`config.mk`:
```
export PLATFORM = asap7
export DESIGN_NAME = lfsr_arbiter_ctrl
export DESIGN_NICKNAME = d
export VERILOG_FILES = /design/src/rtl/lfsr_arbiter_ctrl.sv
export SDC_FILE = /design/constraint.sdc
export NUM_CORES = 1
export LEC_CHECK = 0
export BUFFER_PORTS_ARGS = -buffer_cell BUFx2_ASAP7_75t_R
export CAP_MARGIN = 25
export CORE_ASPECT_RATIO = 1.25
export CORE_MARGIN = 1
export CORE_UTILIZATION = 47
export CORNER = TC
export DETAILED_ROUTE_END_ITERATION = 10
export PLACE_DENSITY = 0.77
export SLEW_MARGIN = 30
export SYNTH_ARGS = -nofsm -noshare
export SYNTH_HDL_FRONTEND = slang
export SYNTH_SLANG_ARGS = --single-unit
```
`constraint.sdc`:
```
# times in ps, capacitances in fF
create_clock -name clk -period 220 [get_ports clk]
set_input_delay 33 -clock clk [delete_from_list [all_inputs] [get_ports clk]]
set_output_delay 33 -clock clk [all_outputs]
set_load 5 [all_outputs]
```
`src/rtl/lfsr_arbiter_ctrl.sv`:
```
// lfsr_arbiter_ctrl: two requesters compete round-robin for a single LFSR
// generator. An accepted job streams `count` successive LFSR states out through
// a valid/ready port. After the last word there is at least one IDLE cycle
// before the next job can be accepted.
//
// Handshake rule (both the requester ports and the output port): a transfer
// happens on a rising clk edge where valid && ready are both high. A valid
// output is held stable until it transfers. out_valid does not depend
// combinationally on out_ready.
module lfsr_arbiter_ctrl #(
    parameter int WIDTH = 3,
    parameter int CNT_W = 8
) (
    input  logic             clk,
    input  logic             reset,
    input  logic             req0_valid,
    input  logic             req1_valid,
    output logic             req0_ready,
    output logic             req1_ready,
    input  logic [WIDTH-1:0] req0_taps,
    input  logic [WIDTH-1:0] req1_taps,
    input  logic [WIDTH-1:0] req0_seed,
    input  logic [WIDTH-1:0] req1_seed,
    input  logic [CNT_W-1:0] req0_count,
    input  logic [CNT_W-1:0] req1_count,
    output logic             out_valid,
    input  logic             out_ready,
    output logic [WIDTH-1:0] out_data,
    output logic             out_owner,
    output logic             out_last,
    output logic             busy,
    output logic             seed_fixed,
    output logic             fsm_state
);

    typedef enum logic {
        IDLE = 1'b0,
        RUN  = 1'b1
    } state_t;

    state_t           state_q, state_d;
    logic [WIDTH-1:0] lfsr_q;
    logic [WIDTH-1:0] taps_q;
    logic [CNT_W-1:0] remaining_q;
    logic             owner_q;
    logic             last_owner_q;
    logic             seed_fixed_q;

    logic             grant_valid;
    logic             grant_idx;
    logic [WIDTH-1:0] sel_taps;
    logic [WIDTH-1:0] sel_seed;
    logic [CNT_W-1:0] sel_count;
    logic             accept;
    logic             transfer;
    logic             last_word;

    // Round-robin grant: on contention the requester that did not win last time goes first.
    always_comb begin
        grant_valid = 1'b0;
        grant_idx   = 1'b0;
        if (req0_valid && req1_valid) begin
            grant_valid = 1'b1;
            grant_idx   = ~last_owner_q;
        end else if (req0_valid) begin
            grant_valid = 1'b1;
            grant_idx   = 1'b0;
        end else if (req1_valid) begin
            grant_valid = 1'b1;
            grant_idx   = 1'b1;
        end
    end

    // Route the granted requester's job fields to the capture registers.
    always_comb begin
        sel_taps  = grant_idx ? req1_taps  : req0_taps;
        sel_seed  = grant_idx ? req1_seed  : req0_seed;
        sel_count = grant_idx ? req1_count : req0_count;
    end

    // Readys are gated by reset so both stay low while reset is held.
    assign accept     = reset && (state_q == IDLE) && grant_valid;
    assign req0_ready = accept && !grant_idx;
    assign req1_ready = accept && grant_idx;
    assign transfer   = (state_q == RUN) && out_ready;
    assign last_word  = (remaining_q == CNT_W'(1));

    // Next-state logic: a zero-count job is consumed without leaving IDLE.
    always_comb begin
        state_d = state_q;
        case (state_q)
            IDLE: if (accept && (sel_count != '0)) state_d = RUN;
            RUN:  if (transfer && last_word)       state_d = IDLE;
            default: state_d = IDLE;
        endcase
    end

    // State register.
    always_ff @(posedge clk or negedge reset) begin
        if (!reset) state_q <= IDLE;
        else        state_q <= state_d;
    end

    // Job capture on acceptance and LFSR/counter advance on each output transfer.
    always_ff @(posedge clk or negedge reset) begin
        if (!reset) begin
            lfsr_q       <= '0;
            taps_q       <= '0;
            remaining_q  <= '0;
            owner_q      <= 1'b0;
            last_owner_q <= 1'b1;
            seed_fixed_q <= 1'b0;
        end else if (accept) begin
            taps_q       <= sel_taps;
            lfsr_q       <= (sel_seed == '0) ? WIDTH'(1) : sel_seed;
            remaining_q  <= sel_count;
            owner_q      <= grant_idx;
            last_owner_q <= grant_idx;
            if (sel_seed == '0) seed_fixed_q <= 1'b1;
        end else if (transfer) begin
            lfsr_q      <= {lfsr_q[WIDTH-2:0], ^(lfsr_q & taps_q)};
            remaining_q <= remaining_q - CNT_W'(1);
        end
    end

    // Output fields are forced to zero whenever no word is valid.
    assign out_valid  = (state_q == RUN);
    assign busy       = (state_q == RUN);
    assign out_data   = out_valid ? lfsr_q : '0;
    assign out_owner  = out_valid && owner_q;
    assign out_last   = out_valid && last_word;
    assign seed_fixed = seed_fixed_q;
    assign fsm_state  = state_q;

endmodule

```
; Yosys cells after proc, flatten, opt, wreduce, memory -nomap -nowiden
; Cells that the tools add are included.
[classes]
n_addsub = 1
reduce_logical = 16
muxes = 17
n_bitwise = 3
n_lt_le_gt_ge = 0
shift = 0
eq_ne = 1
div_mod_pow = 0
mul = 0
[ops]
columns = cell, count
row1 = 8-bit two-way mux, 3
row2 = 3-bit two-way mux, 6
row3 = 1-bit logical AND, 10
row4 = "8-bit by 1-bit equality test with 1-bit output, second input constant", 1
row5 = 8-bit nonzero test, 1
row6 = "8-bit by 1-bit subtractor with 8-bit output, second input constant", 1
row7 = 1-bit two-way mux, 7
row8 = 3-bit AND, 1
row9 = 3-bit zero test, 1
row10 = 3-bit parity, 1
row11 = 1-bit inverter, 2
row12 = 1-bit one-hot mux with 2 select lines, 1
row13 = 2-bit AND reduction, 1
row14 = 2-bit nonzero test, 1
row15 = 1-bit zero test, 1
[totals]
reg_bits = 18
in_bits = 33
romBits = 0
word_cells = 45
latch_bits = 0
mem_count = 0
ramBits = 0
output_inout_bits = 11

; Depth between registers and ports, before layout
; Gate-level depths: netlist of run 1.
[depth]
ltp_word = 8
ltp_mapped = 6
ltp_nobuf = 5

; Worst setup path after synthesis of run 1
; OpenSTA, ideal clock, no wires.
[synth_path]
path_kind = register to register
from = register state_q, in the netlist busy
to = register lfsr_q[0]
synth_period_minus_slack_ps = 243.5
arrival_time_ps = 216.2
path_stages_with_launch = 7
t_required_ps = 192.7
setup_ps = 27.3
path_slack_ps = -23.5
path_buffers = 1
cell_sequence = DFFASRHQNx1 -> BUFx6f -> INVx2 -> NAND2x2 -> OR3x1 -> OA211x2 -> OAI22x1
[synth_via]
elab_chain_cells = 4
word_cells_on_any_way = 6
[synth_lines]
columns = element, line
row1 = "start, declared", 41  ; state_t state_q, state_d;
row2 = "start signal, assigned", 101  ; else state_q <= state_d;
row3 = 1-bit inverter, -
row4 = 1-bit logical AND (2 in a row), 82  ; assign accept = reset && (state_q == IDLE) && grant_valid;
row5 = 3-bit two-way mux or 2-bit nonzero test (tied branches), -
row6 = "end signal, assigned", 115  ; lfsr_q <= (sel_seed == '0) ? WIDTH'(1) : sel_seed;
row7 = "end signal, assigned", 121  ; lfsr_q <= {lfsr_q[WIDTH-2:0], ^(lfsr_q & taps_q)};
row8 = "end, declared", 42  ; logic [WIDTH-1:0] lfsr_q;
; Parallel ways exist; a longest one is shown, timed or not.
; A chain may end at the register's enable or synchronous reset.

; Final worst setup path of run 1
[layout_path]
from = register remaining_q[1]
to = output port out_last
[layout_via]
elab_chain_cells = 2
[layout_lines]
columns = element, line
row1 = "start, declared", 44  ; logic [CNT_W-1:0] remaining_q;
row2 = "start signal, assigned", 116  ; remaining_q <= sel_count;
row3 = "start signal, assigned", 122  ; remaining_q <= remaining_q - CNT_W'(1);
row4 = 8-bit by 1-bit equality test with 1-bit output, 86  ; assign last_word = (remaining_q == CNT_W'(1));
row5 = 1-bit logical AND, 131  ; assign out_last = out_valid && last_word;
row6 = "end, declared", 30  ; output logic out_last,
; Every way passes these cells.

==> impl.org, run 1 <==
** Status
- The flow ran to the end, but the final reports show violations.
- The final reports fail on setup timing.

** Synthesis
- Top_reg_cell synth :: DFFASRHQNx1_ASAP7_75t_R
- For this run, the register share of the synthesized area comes to 0.357.
- Share of flip-flops with an asynchronous set or reset :: 1.00
- Synthesized area per cell :: between 0.1 and 0.15 um^2
- The number of different library cells used by synthesis comes to 29.
- The mapped netlist covers about 19 um^2.
- Total of warnings raised by yosys :: 1
- Number of instances in the synthesized netlist :: around 150
- Flop and latch count out of synthesis :: 18

** Cells and area
- Number of non-filler instances in the completed layout :: about 300
- In the final design database the tool counted about 290 nets.
- Summing all multi-input logic gate instances after layout gives around 12 um^2.
- Compared with the post-synthesis result, the final layout area differs by 58.7%.
- Summing all flip-flop and latch instances after layout gives ~6.8 um^2.
- In the final layout, the share of cells above drive strength 1 is 0.558.
- Final standard cell area without fillers :: a little over 30 um^2
- After filler insertion, the fill cell instance count of the layout stands at about 210.
- 0 antenna diodes ended up in the layout.
- For this run, the share of the core covered by cells in the final layout is 0.762.

** Worst setup path
- Broken down by cell family, the worst path's largest delay share belongs to simple AND/OR/NAND/NOR gates.
- Path type of the worst setup path :: reg -> out
- STA classifies the critical path startpoint as a flip-flop.
- Largest stage delay on the critical path :: 71 ps
- At the worst endpoint, the required time is 187 ps.
- Maximum fanout count along the critical path :: 3
- Together, buffers and inverters on the worst path number 1.
- Beginning of the critical path :: remaining_q[1]
- Worst path arrival time :: about 240 ps
- Critical-path cell list :: AND4x1, AND5x1, AND2x2, BUFx6f
- The worst register-to-register path begins at busy.
- For this design, the slowest cell found on the critical path is DFFASRHQNx1_ASAP7_75t_R.
- Worst setup EP type :: primary output
- Internal reg-to-reg setup slack :: -17 ps

** Global route
- The number of global-route vias before repair came to 1791.
- After global routing the overflow that remains totals 0.
- Pin count of the biggest net entering global routing :: 20
- Across every metal layer, demand over resource in global routing totals 0.0874.
- First-pass GRT wire length :: 807 um

** Timing
- The number of max-slew violations in the final report is 0.
- Period utilization :: 1.22
- Counting I/O delays and the setup requirement, the final critical path takes ~270 ps.
- Top achievable clock speed :: between 3000 and 4000 MHz
- The final hold violation count came to 0.
- On the final layout, the worst clock skew is 4.02 ps.
- Worst Tran Pin Value :: around 39 ps
- The tightest hold path in the finished design has a slack of ~0.54 ps.
- Count of endpoints failing setup in the final report :: 22
- Final setup TNS :: -365 ps
- Setup repair after global routing could not meet its margin everywhere.
- Tightest slew margin relative to the limit :: 0.877
- After layout, the worst setup slack is -48.3 ps.

** Placement
- Detailed placement finished with a half-perimeter wire length of about 390 um.
- Buffers placed on the I/O ports in this run total 43.
- In this run, placement finished with an instance count of about 280.
- At the placement stage, the worst setup path has a slack of -7.98 ps.
- Routability-driven placement finished with a final weighted congestion of about 0.57.
- After detailed placement, the total cell area comes to between 20 and 30 um^2.

** Clock tree
- Count of hold buffers inserted by post-cts repair :: 0
- TritonCTS clock tree :: done
- Number of clock sinks :: 18
- Buffers inserted during clock tree synthesis total 3.
- Buffer type at the clock tree root :: BUFx2_ASAP7_75t_R
- In this run the deepest clock path goes through 2 buffers.
- Level count of the clock H-tree :: 1
- At the later pin of the worst-skew pair, clock insertion delay measures between 40 and 50 ps.
- Clock transition at the registers of the reported paths :: around 34 ps

** Routing
- Before antenna repair, the detailed router went through 2 iterations.
- M4 routed WL :: roughly 70 um
- Number of vias per cell after detailed routing :: approximately 6
- Dividing the detail-routed wire length by the instance count gives between 1.5 and 2 um.
- Violation count after the first detailed-routing iteration :: 19
- Routed Antenna Nets :: 0
- For this run, design rule violations remaining after detail routing come to 0.
- Vias :: approximately 1900
- Wires add up to around 510 um.
- M3 Wirelength :: around 250 um
- After detailed routing, the wire length on M2 is 166 um.
- The detailed router used layers up to and including M5.

** Floorplan
- Die ar. :: around 70 um^2
- Total number of placement rows :: 26
- Initial cell density of the core :: 0.480
- 44 I/O pins were placed.
- The total area inside the core boundary comes to approximately 40 um^2.
- Measured along the y axis, the die boundary spans about 9 um.
- In this run the horizontal extent of the chip is between 7 and 8 um.

** Power and ir drop
- Static leakage :: around 27 nW
- Total power of the final layout :: 0.800 mW
- For this design the ratio of total power to cell area is around 26000 mW/mm^2.
- VDD sags by at most about 0.014 V.

** Job
- Number of maximum-capacitance constraint violations :: 0

** Hold path
- The path class of the tightest hold or removal check is in -> async.
-- cells in the mapped netlist, types with 2 or more instances --
cell / count / area share
AND2x2_ASAP7_75t_R: 19 / 0.087
AND3x1_ASAP7_75t_R: 4 / 0.018
AND4x1_ASAP7_75t_R: 3 / 0.016
AO21x1_ASAP7_75t_R: 14 / 0.064
AO221x1_ASAP7_75t_R: 2 / 0.015
AOI21x1_ASAP7_75t_R: 8 / 0.049
BUFx2_ASAP7_75t_R: 5 / 0.019
DFFASRHQNx1_ASAP7_75t_R: 18 / 0.36
INVx1_ASAP7_75t_R: 12 / 0.027
NAND2x1_ASAP7_75t_R: 8 / 0.037
NAND2x2_ASAP7_75t_R: 2 / 0.015
NOR2x1_ASAP7_75t_R: 8 / 0.037
OA211x2_ASAP7_75t_R: 6 / 0.037
OA21x2_ASAP7_75t_R: 7 / 0.037
OAI21x1_ASAP7_75t_R: 4 / 0.024
OAI22x1_ASAP7_75t_R: 3 / 0.023
OR3x1_ASAP7_75t_R: 8 / 0.037
OR4x1_ASAP7_75t_R: 4 / 0.021
XNOR2x2_ASAP7_75t_R: 2 / 0.017
-- timing repair --
action	CTS	global route
pin swaps	17	16
gates resized for setup	44	10
setup buffers	10	10
endpoints found under the setup margin	15	22
cloned	1	0
-- cell families (layout without fill, tap and decap cells) --
group           Yosys count  after routing  share of synthesized area
flops                    18             18                      0.357
compound gates           46             46                      0.264
other cells               1             18                    0.00229
simple gates             60             60                      0.294
buf+inv                  19            106                     0.0572
xor+xnor                  3              3                     0.0252
-- where the power goes --
part	switching [mW]	internal [mW]
registers	0.0354	0.164
logic	0.238	0.301
clock network	0.0321	0.0293
total	0.305	0.494
-- state kept, by name (all words and copies together) (netlist names) --
signal and cells:
taps_q 3, busy 1, remaining_q 8, seed_fixed 1, lfsr_q 3, owner_q 1, last_owner_q 1
-- routing by layer --
metal | vias up | track usage
M7 | - | 0
M6 | 0 | 0
M5 | 0 | 0.0260
M4 | 20 | 0.0314
M3 | 157 | 0.174
M2 | 991 | 0.193
M1 | 703 | -
-- area by class of cell --
class	instances	share of cell area
Clock buffer	4	0.0130
Inverter	13	0.0202
Multi-Input combinational cell	109	0.387
Sequential cell	18	0.225
Tap cell	52	0.0500
Tie cell	18	0.0259
Timing Repair Buffer	89	0.279
-- path summary, 6_finish.rpt --
kind	end	depth (start not counted)
min reg2reg	taps_q[0]	1
max reg2reg	lfsr_q[0]	7
max	out_last	4
min	taps_q[1]	2
max in group asynchronous	last_owner_q	2
min in group clk	busy	3
-- cell usage in the layout, fill, tap and decap left out, types with 4 or more instances in the layout --
cell type and count:
AOI21x1_ASAP7_75t_R 8, AO21x1_ASAP7_75t_R 14, BUFx6f_ASAP7_75t_R 20, OA211x2_ASAP7_75t_R 6, TIEHIx1_ASAP7_75t_R 18, NOR2x1_ASAP7_75t_R 4, OAI21x1_ASAP7_75t_R 4, AND2x2_ASAP7_75t_R 16
OR4x1_ASAP7_75t_R 4, OR3x1_ASAP7_75t_R 8, OA21x2_ASAP7_75t_R 7, AND2x4_ASAP7_75t_R 4, BUFx3_ASAP7_75t_R 36, INVx1_ASAP7_75t_R 12, NOR2x2_ASAP7_75t_R 4, BUFx2_ASAP7_75t_R 36
NAND2x1_ASAP7_75t_R 7, DFFASRHQNx1_ASAP7_75t_R 18
Power figures use the tool's default switching activity.
==> run 2, diff against run 1 <==
--- a/config.mk
+++ b/config.mk
@@ -7,7 +7,6 @@
 export LEC_CHECK = 0
 export BUFFER_PORTS_ARGS = -buffer_cell BUFx2_ASAP7_75t_R
 export CAP_MARGIN = 25
-export CORE_ASPECT_RATIO = 1.25
 export CORE_MARGIN = 1
 export CORE_UTILIZATION = 47
 export CORNER = TC
==> run 2 against run 1 <==
The flow still finishes with violations (setup timing). Sequential cell count unchanged. Non-clock buffer count is 4 lower. Critical path depth stayed put. Via count fell by 4.1%. Combinational power fell by 7.1%. Critical path type unchanged. Critical endpoint unchanged. Largest cell class unchanged.
==> impl.org, run 2 (synthesis gave the netlist of run 1 again) <==
** Cells and area
- Leaving out fill and tap cells, the most frequent cell in the layout is BUFx2_ASAP7_75t_R.
- The share of layout cells above drive strength 1 is 0.538 (-0.0193).
- The antenna diode count is 0 (unchanged).
- Most frequent cells in the layout :: BUFx2_ASAP7_75t_R, BUFx3_ASAP7_75t_R, DFFASRHQNx1_ASAP7_75t_R, TIEHIx1_ASAP7_75t_R, AND2x2_ASAP7_75t_R
- Final standard cell area without fillers :: 29.7 um^2 (-2.2%)
- Flip-flop count of the largest register, all copies and words added :: 8 (unchanged)
- Compared with the post-synthesis result, the final layout area differs by 55.3%.
- Most flops, register :: remaining_q
- The final layout net count was 281 (-1.4%).
- The largest registers in the layout are remaining_q (8), lfsr_q (3), taps_q (3).

** Global route
- The wire length of the first global-routing pass came to 764 um (-5.3%).
- The all-layer global routing usage was 0.0863 (-0.00110).
- The number of global-route vias before repair is 1661 (-7.3%).
- The maximum number of pins on one net before global-route repair was 20 (unchanged).
- The residual overflow from global routing came to 0 (unchanged).

** Routing
- The wire length on M3 came to 240 um (-5.5%).
- The final routed wirelength across all metal layers was 486 um (-4.1%).
- Vias :: 1795 (-4.1%)
- The DRC violation total after the first TritonRoute iteration is 33 (+14).
- The M2 routed wirelength after detailed routing was 172 um (+3.6%).
- The total length of routed M4 wires came to 58 um (-17%).
- DRC viols :: 0 (unchanged)
- The number of vias per cell after detailed routing is 6.13 (-0.79%).
- Number of iterations in the first detailed-routing pass :: 2 (unchanged)
- Routed Antenna Nets :: 0 (unchanged)
- The average wire per cell in the routed design is 1.66 um (-0.87%).

** Placement
- The minimum setup slack after placement came to -6.30 ps (+1.68 ps).
- The half-perimeter wire length of the detailed placement result came to 380 um (-3.7%).
- Placement Cell Area :: 26.2 um^2 (-1.5%)
- The count of input and output buffers came to 43 (unchanged).
- Final weighted congestion in routability-driven placement :: 0.523 (-8.7%)

** Clock tree
- TritonCTS clock tree :: done
- Buffer type at the clock tree root :: BUFx2_ASAP7_75t_R
- Number of clock sinks :: 18 (unchanged)
- Number of buffers created by CTS :: 3 (unchanged)
- Clock transition at the registers of the reported paths :: 33 ps (about the same)
- Number of buffers on the longest clock path :: 2 (unchanged)
- The number of hold buffers added after CTS is 0 (unchanged).
- Clock latency reported for the late side of the worst-skew pair :: 46 ps (about the same)
- The number of levels in the clock H-tree is 1 (unchanged).

** Status
- Outcome :: finished with violations
- Violations in the final reports :: setup timing

** Floorplan
- Core outline area :: 39.2 um^2 (-1.4%)
- The initial standard-cell utilization of the core came to 0.487 (+0.00695).
- Total number of placement rows :: 23 (-12%)
- Die X :: 8.38 um (+8.7%)
- Die ar. :: 70.2 um^2 (-0.21%)
- Die Y :: 8.38 um (-8.2%)
- I/O pin cnt :: 44 (unchanged)

** Timing
- Worst-case setup margin in the final layout :: -50.7 ps (-2.32 ps)
- Period utilization :: 1.23 (+0.0106)
- The shortest period the worst path allows was 271 ps (+2.32 ps).
- The worst max-slew margin expressed relative to the limit came to 0.852 (-0.0252).
- The number of max-slew violations in the final report came to 0 (unchanged).
- The maximum clock frequency came to 3690 MHz (-0.86%).
- The slew at the pin with the worst max-slew slack is 47.3 ps (+8.05 ps).
- The final hold violation count came to 0 (unchanged).
- Count of endpoints failing setup in the final report :: 25 (+14%)
- The sum of negative setup slack came to -412 ps (-47.8 ps).
- Worst clock skew :: 3.54 ps (-0.478 ps)
- RSZ-0062 raised after global routing :: true

** Worst setup path
- The worst setup path is captured at a primary output.
- STA classifies the critical path startpoint as a flip-flop.
- The critical path data required time came to 187 ps (about the same).
- Worst path arrival time :: 238 ps (+2 ps)
- Maximum fanout count along the critical path :: 3 (unchanged)
- Path type of the worst setup path :: reg -> out

** Job
- The max-capacitance violation count is 0 (unchanged).

** Hold path
- In this run the worst hold path is classified as in -> async.

** Power and ir drop
- Peak supply drop :: 0.00871 V (-36%)
- The power per standard cell area came to 25600 mW/mm^2 (-2.7%).
- Static leakage :: 26.9 nW (-1.1%)
run 2: worst paths after layout:
path	from	to	slack [ps]	cells past startpoint
min in group clk	out_ready	busy	18	3
min	reset	remaining_q[2]	4	2
min reg2reg	taps_q[0]	taps_q[0]	60	1
max reg2reg	busy	lfsr_q[0]	-25	7
max	remaining_q[1]	out_last	-51	4
max in group asynchronous	reset	last_owner_q	183	2
run 2: power breakdown:
part	internal, mW	total, mW	switching [mW]	leakage (nW)
sequential	0.164	0.200	0.0358	3.16
clock	0.0293	0.0604	0.0311	0.443
combinational	0.276	0.501	0.224	23.3
total	0.470	0.761	0.291	26.9
run 2: per-stage QoR:
| step | hold WS (ps) | power (mW) | util | instances |
|---|---|---|---|---|
| final | 3.68 | 0.761 | 0.757 | 293 |
| after CTS | 3.99 | 0.716 | 0.716 | 282 |
| after floorplan | 6.33 | 0.492 | - | 164 |
| after global placement | 55.9 | 0.614 | 0.667 | 273 |
| after detailed placement | 56.1 | 0.620 | 0.667 | 273 |
| after global routing | 3.13 | 0.784 | 0.757 | 293 |
run 2: critical path: stages (launching register included):
cell and delay (ps):
DFFASRHQNx1_ASAP7_75t_R 71, AND4x1_ASAP7_75t_R 35, AND5x1_ASAP7_75t_R 42, AND2x2_ASAP7_75t_R 24, BUFx6f_ASAP7_75t_R 19
run 2: final cells by class:
class | instances | area [um^2]
Tap cell | 46 | 1.34
Fill cell | 185 | 9.55
Clock buffer | 4 | 0.394
Tie cell | 18 | 0.787
Inverter | 13 | 0.598
Timing Repair Buffer | 85 | 8.18
Sequential cell | 18 | 6.82
Multi-Input combinational cell | 109 | 11.6
run 2: timing repair:
action | in CTS | in global routing
setup endpoints to repair | 14 | 24
resized for setup | 28 | 14
pin swaps | 17 | 17
setup buffers | 5 | 11
run 2: per-layer routing:
metal  track usage  share of wire
M2           0.191           0.35
M3           0.171           0.49
M4          0.0354           0.12
M5          0.0246          0.031
M6               0              0
M7               0              0
==> run 3, diff against run 2 <==
--- a/config.mk
+++ b/config.mk
@@ -5,13 +5,14 @@
 export SDC_FILE = /design/constraint.sdc
 export NUM_CORES = 1
 export LEC_CHECK = 0
+export ABC_AREA = 1
 export BUFFER_PORTS_ARGS = -buffer_cell BUFx2_ASAP7_75t_R
 export CAP_MARGIN = 25
 export CORE_MARGIN = 1
-export CORE_UTILIZATION = 47
+export CORE_UTILIZATION = 48
 export CORNER = TC
 export DETAILED_ROUTE_END_ITERATION = 10
-export PLACE_DENSITY = 0.77
+export PLACE_DENSITY = 0.78
 export SLEW_MARGIN = 30
 export SYNTH_ARGS = -nofsm -noshare
 export SYNTH_HDL_FRONTEND = slang
==> run 3 against run 2 <==
The flow finishes with violations (hold timing, setup timing). Sequential power is essentially flat. Routed wire length grew 3.9%. Critical path depth grew 1. Clock skew grew 3.4 ps. Clock power grew 1%. Critical path type unchanged. Largest power group unchanged. Highest routed layer unchanged.
==> impl.org, run 3 <==
** Worst setup path
- The critical path ends at req0_ready.
- The worst setup path is of the reg -> out kind.
- By instance count, the cell type seen most on the critical path is BUFx6f_ASAP7_75t_R.
- Worst setup EP type :: primary output
- Family of cells with the greatest summed delay on the critical path :: flip-flops
- The startpoint identified for the worst register-to-register timing path is last_owner_q.
- Highest-delay cell along the critical path :: DFFASRHQNx1_ASAP7_75t_R
- Worst path arrival time :: 224 ps (-14 ps)
- The number of logic stages on the critical path including buffering came to 5 (+1).
- The path depth of the worst reg2reg path came to 10 (+3).
- Beginning of the critical path :: busy
- Critical-path cell list :: NAND2x2, AOI21x1, BUFx6f, AND2x4, BUFx6f
- Buffers and inverters on the worst path :: 2 (+1)
- Required arrival time at the worst endpoint :: 187 ps (about the same)
- Launching element type of the critical path :: flip-flop
- The reg-to-reg setup timing slack came to -29 ps (-4 ps).
- The largest fanout of any net on the critical path was 4 (+1).
- The highest cell delay on the worst timing path is 77 ps (+5 ps).
- The worst register-to-register path ends at busy.

** Cells and area
- Ant diodes :: 0 (unchanged)
- The number of filler cells placed in the layout is 154 (-17%).
- The combined area of the multi-input logic cells came to 12.8 um^2 (+11%).
- The non-filler instance count after layout was 315 (+7.5%).
- Flip-flop count of the largest register, all copies and words added :: 8 (unchanged)
- Footprint of the flip-flops and latches :: 6.82 um^2 (unchanged)
- Most flops, register :: remaining_q
- Signed area change from the synthesized netlist to the final layout :: 65.1%
- Most frequent cells in the layout :: BUFx3_ASAP7_75t_R, BUFx2_ASAP7_75t_R, NAND2x1_ASAP7_75t_R
- The final layout net count came to 303 (+7.8%).
- Ratio of cells with drive above 1 in the final layout :: 0.513 (-0.0255)
- Most common cell after layout, fill and taps aside :: BUFx3_ASAP7_75t_R
- The largest registers in the layout are remaining_q (8), lfsr_q (3), taps_q (3).
- The fraction of the core area covered by cells at the end of the flow came to 0.828 (+0.0717).

** Clock tree
- Level count of the clock H-tree :: 1 (unchanged)
- The clock sink count was 18 (unchanged).
- TritonCTS built the clock tree.
- The number of hold buffers added after CTS came to 0 (unchanged).
- Clock latency reported for the late side of the worst-skew pair :: 48 ps (+3 ps)
- Number of buffers created by CTS :: 3 (unchanged)
- The tree is rooted in a BUFx2_ASAP7_75t_R.
- Number of buffers on the longest clock path :: 2 (unchanged)
- Clock transition at the registers of the reported paths :: 37 ps (+4 ps)

** Timing
- Minimum hold slack :: -0.0223 ps (-3.70 ps)
- Count of endpoints failing setup in the final report :: 22 (-12%)
- Top achievable clock speed :: 3890 MHz (+5.4%)
- Period utilization :: 1.17 (-0.0628)
- Worst-case setup margin in the final layout :: -36.8 ps (+13.8 ps)
- The slew at the pin with the worst max-slew slack was 58.3 ps (+11.0 ps).
- RSZ-0062 raised after global routing :: true
- The final hold violation count was 1 (+1).
- Tightest slew margin relative to the limit :: 0.818 (-0.0343)
- Slew Viols, Final :: 0 (unchanged)
- The setup skew after layout was 6.99 ps (+3.45 ps).
- Final critical-path required period :: 257 ps (-13.8 ps)

** Power and ir drop
- The combinational cell fraction of total power was 0.691 (+0.033).
- Peak supply drop :: 0.00873 V (+0.27%)
- Total power of the final layout :: 0.835 mW (+9.7%)
- Switching Power :: 0.342 mW (+18%)
- The clock group share of total power is 0.073 (-0.006).
- The static leakage was 29.1 nW (+8.0%).
- Relative contribution of sequential cells to total power :: 0.235 (-0.028)
- The internal power came to 0.492 mW (+4.8%).
- The proportion of total power due to net switching was 0.410 (+0.0274).
- The power per standard cell area is 25500 mW/mm^2 (-0.66%).

** Status
- The run finished, with violations left.
- Violations in the final reports :: hold timing, setup timing

** Synthesis
- The post-synthesis async set-or-reset flop share is 1.00 (unchanged).
- Flop and latch count out of synthesis :: 18 (unchanged)
- After synthesis, the cell types taking the most area are DFFASRHQNx1_ASAP7_75t_R, NAND2x1_ASAP7_75t_R, NOR2x1_ASAP7_75t_R.
- Leading area contributor after synthesis :: DFFASRHQNx1_ASAP7_75t_R
- Number of instances in the synthesized netlist :: 160 (+8.8%)
- The post-synthesis share of cell area spent on full adders, half adders and majority gates was 0 (unchanged).
- Sequential area share after synthesis :: 0.344 (-0.0134)
- Main combinational cell family by area after synthesis :: simple AND/OR/NAND/NOR gates
- Compound-Gate Fraction of Synth Area :: 0.208 (-0.0561)
- NAND2x1_ASAP7_75t_R is the most common cell in the netlist.
- Total of warnings raised by yosys :: 1 (unchanged)
- The xor/xnor cell area share of the yosys netlist is 0.0323 (+0.00713).
- The simple-gate share of the synthesized area was 0.343 (+0.0484).
- The combined area of all synthesized cells was 19.9 um^2 (+3.9%).
- Most frequent cells after synthesis :: NAND2x1_ASAP7_75t_R, NOR2x1_ASAP7_75t_R, INVx1_ASAP7_75t_R
- The most used flip-flop cell after synthesis is DFFASRHQNx1_ASAP7_75t_R.
- Unique masters post-synth :: 24 (-17%)
- Proportion of netlist area held by the largest area contributor :: 0.344 (-0.0134)
- The synthesized area per cell is 0.124 um^2 (-4.5%).

** Floorplan
- Die ar. :: 71.1 um^2 (+1.3%)
- The height of the die is 8.43 um (+0.66%).
- The initial standard-cell utilization of the core was 0.502 (+0.0147).
- The standard-cell row count was 23 (unchanged).
- The area of the placeable core was 39.6 um^2 (+0.85%).
- The die width is 8.43 um (+0.66%).
- The number of I/O pins was 44 (unchanged).

** Placement
- PortBufs :: 43 (unchanged)
- The half-perimeter wire length of the detailed placement result is 352 um (-7.5%).
- The instance count after placement with tap cells included was 287 (+5.1%).
- The placer's final routability congestion estimate is 0.478 (-8.6%).

** Hold path
- Path category of the worst min-delay check :: in -> async

** Routing
- The total via count in the routed design was 1802 (+0.39%).
- The average wire per cell in the routed design came to 1.60 um (-3.3%).
- DRC viols :: 0 (unchanged)
- The final routed wirelength across all metal layers was 505 um (+3.9%).
- The count of antenna-violating nets left after detailed routing came to 0 (unchanged).
- Number of iterations in the first detailed-routing pass :: 3 (+1)
- Violation count after the first detailed-routing iteration :: 21 (-36%)
- The wire length on M3 came to 254 um (+5.8%).
- The highest metal layer carrying signal wires in the routed design is M5.
- Wl on M2 :: 167 um (-2.9%)
- The number of vias per cell after detailed routing is 5.72 (-6.6%).
- The total length of routed M4 wires came to 62 um (+6.9%).

** Global route
- The maximum number of pins on one net before global-route repair came to 19 (-5.0%).
- GRT Util Overall :: 0.0838 (-0.00249)
- Remaining global-route overflow :: 0 (unchanged)
- First-pass GRT wire length :: 746 um (-2.4%)
- Number of global-route vias before repair :: 1705 (+2.6%)

** Job
- Number of maximum-capacitance constraint violations :: 0 (unchanged)
run 3: layout make-up:
type,count,area share
clock buffers,4,0.0120
inverters,20,0.0311
multi-input cells,115,0.391
flip-flops and latches,18,0.208
well taps,46,0.0409
tie cells,18,0.0240
repair buffers,94,0.293
run 3: power groups by stage:
stage               logic, mW  clock network (mW)  registers, mW
floorplan               0.314                   0          0.196
global placement        0.426                   0          0.196
detailed placement      0.429                   0          0.197
CTS                     0.509              0.0605          0.194
global route            0.598              0.0639          0.199
finish                  0.577              0.0610          0.197
run 3: metal layers:
| metal | GRT usage | vias to the layer above |
|---|---|---|
| M7 | 0 | - |
| M6 | 0 | 0 |
| M5 | 0.0284 | 0 |
| M4 | 0.0360 | 23 |
| M3 | 0.170 | 125 |
| M2 | 0.175 | 943 |
| M1 | - | 711 |
run 3: cell families after synthesis:
logic type / after synthesis
buf+inv: 26
compound gates: 35
other cells: 1
simple gates: 76
xor+xnor: 4
flops: 18
run 3: worst min-delay path by stage:
| stage | to | cells after the start | slack, ps |
|---|---|---|---|
| floorplan | last_owner_q | 0 | 6 |
| global placement | seed_fixed | 1 | 55 |
| detailed placement | seed_fixed | 1 | 55 |
| CTS | taps_q[0] | 2 | 4 |
| global route | taps_q[2] | 2 | -0.008 |
| finish | taps_q[2] | 2 | -0.02 |
run 3: what timing repair did:
action	in CTS	in global routing
endpoints found under the setup margin	17	24
gates resized for setup	40	36
gates cloned	0	1
pin swaps	7	13
setup buffers	12	14
run 3: stage by stage:
| stage | area (um^2) | TNS [ps] | hold slack (ps) | setup slack [ps] |
|---|---|---|---|---|
| final | 32.8 | -480 | -0.0223 | -36.8 |
| after global routing | 32.8 | -636 | -0.00831 | -45.1 |
| after floorplan | 21.0 | -195 | 6.33 | -25.9 |
| after detailed placement | 27.4 | -29.4 | 55.2 | -8.49 |
| after global placement | 27.4 | -20.0 | 55.1 | -7.99 |
| after CTS | 30.0 | -358 | 3.53 | -38.0 |
run 3: worst reg2reg max path: cells and delay by family (launching register included):
family	cells	stage delay, ps
compound gates	2	29
flops	1	67
simple gates	5	75
buf+inv	3	67
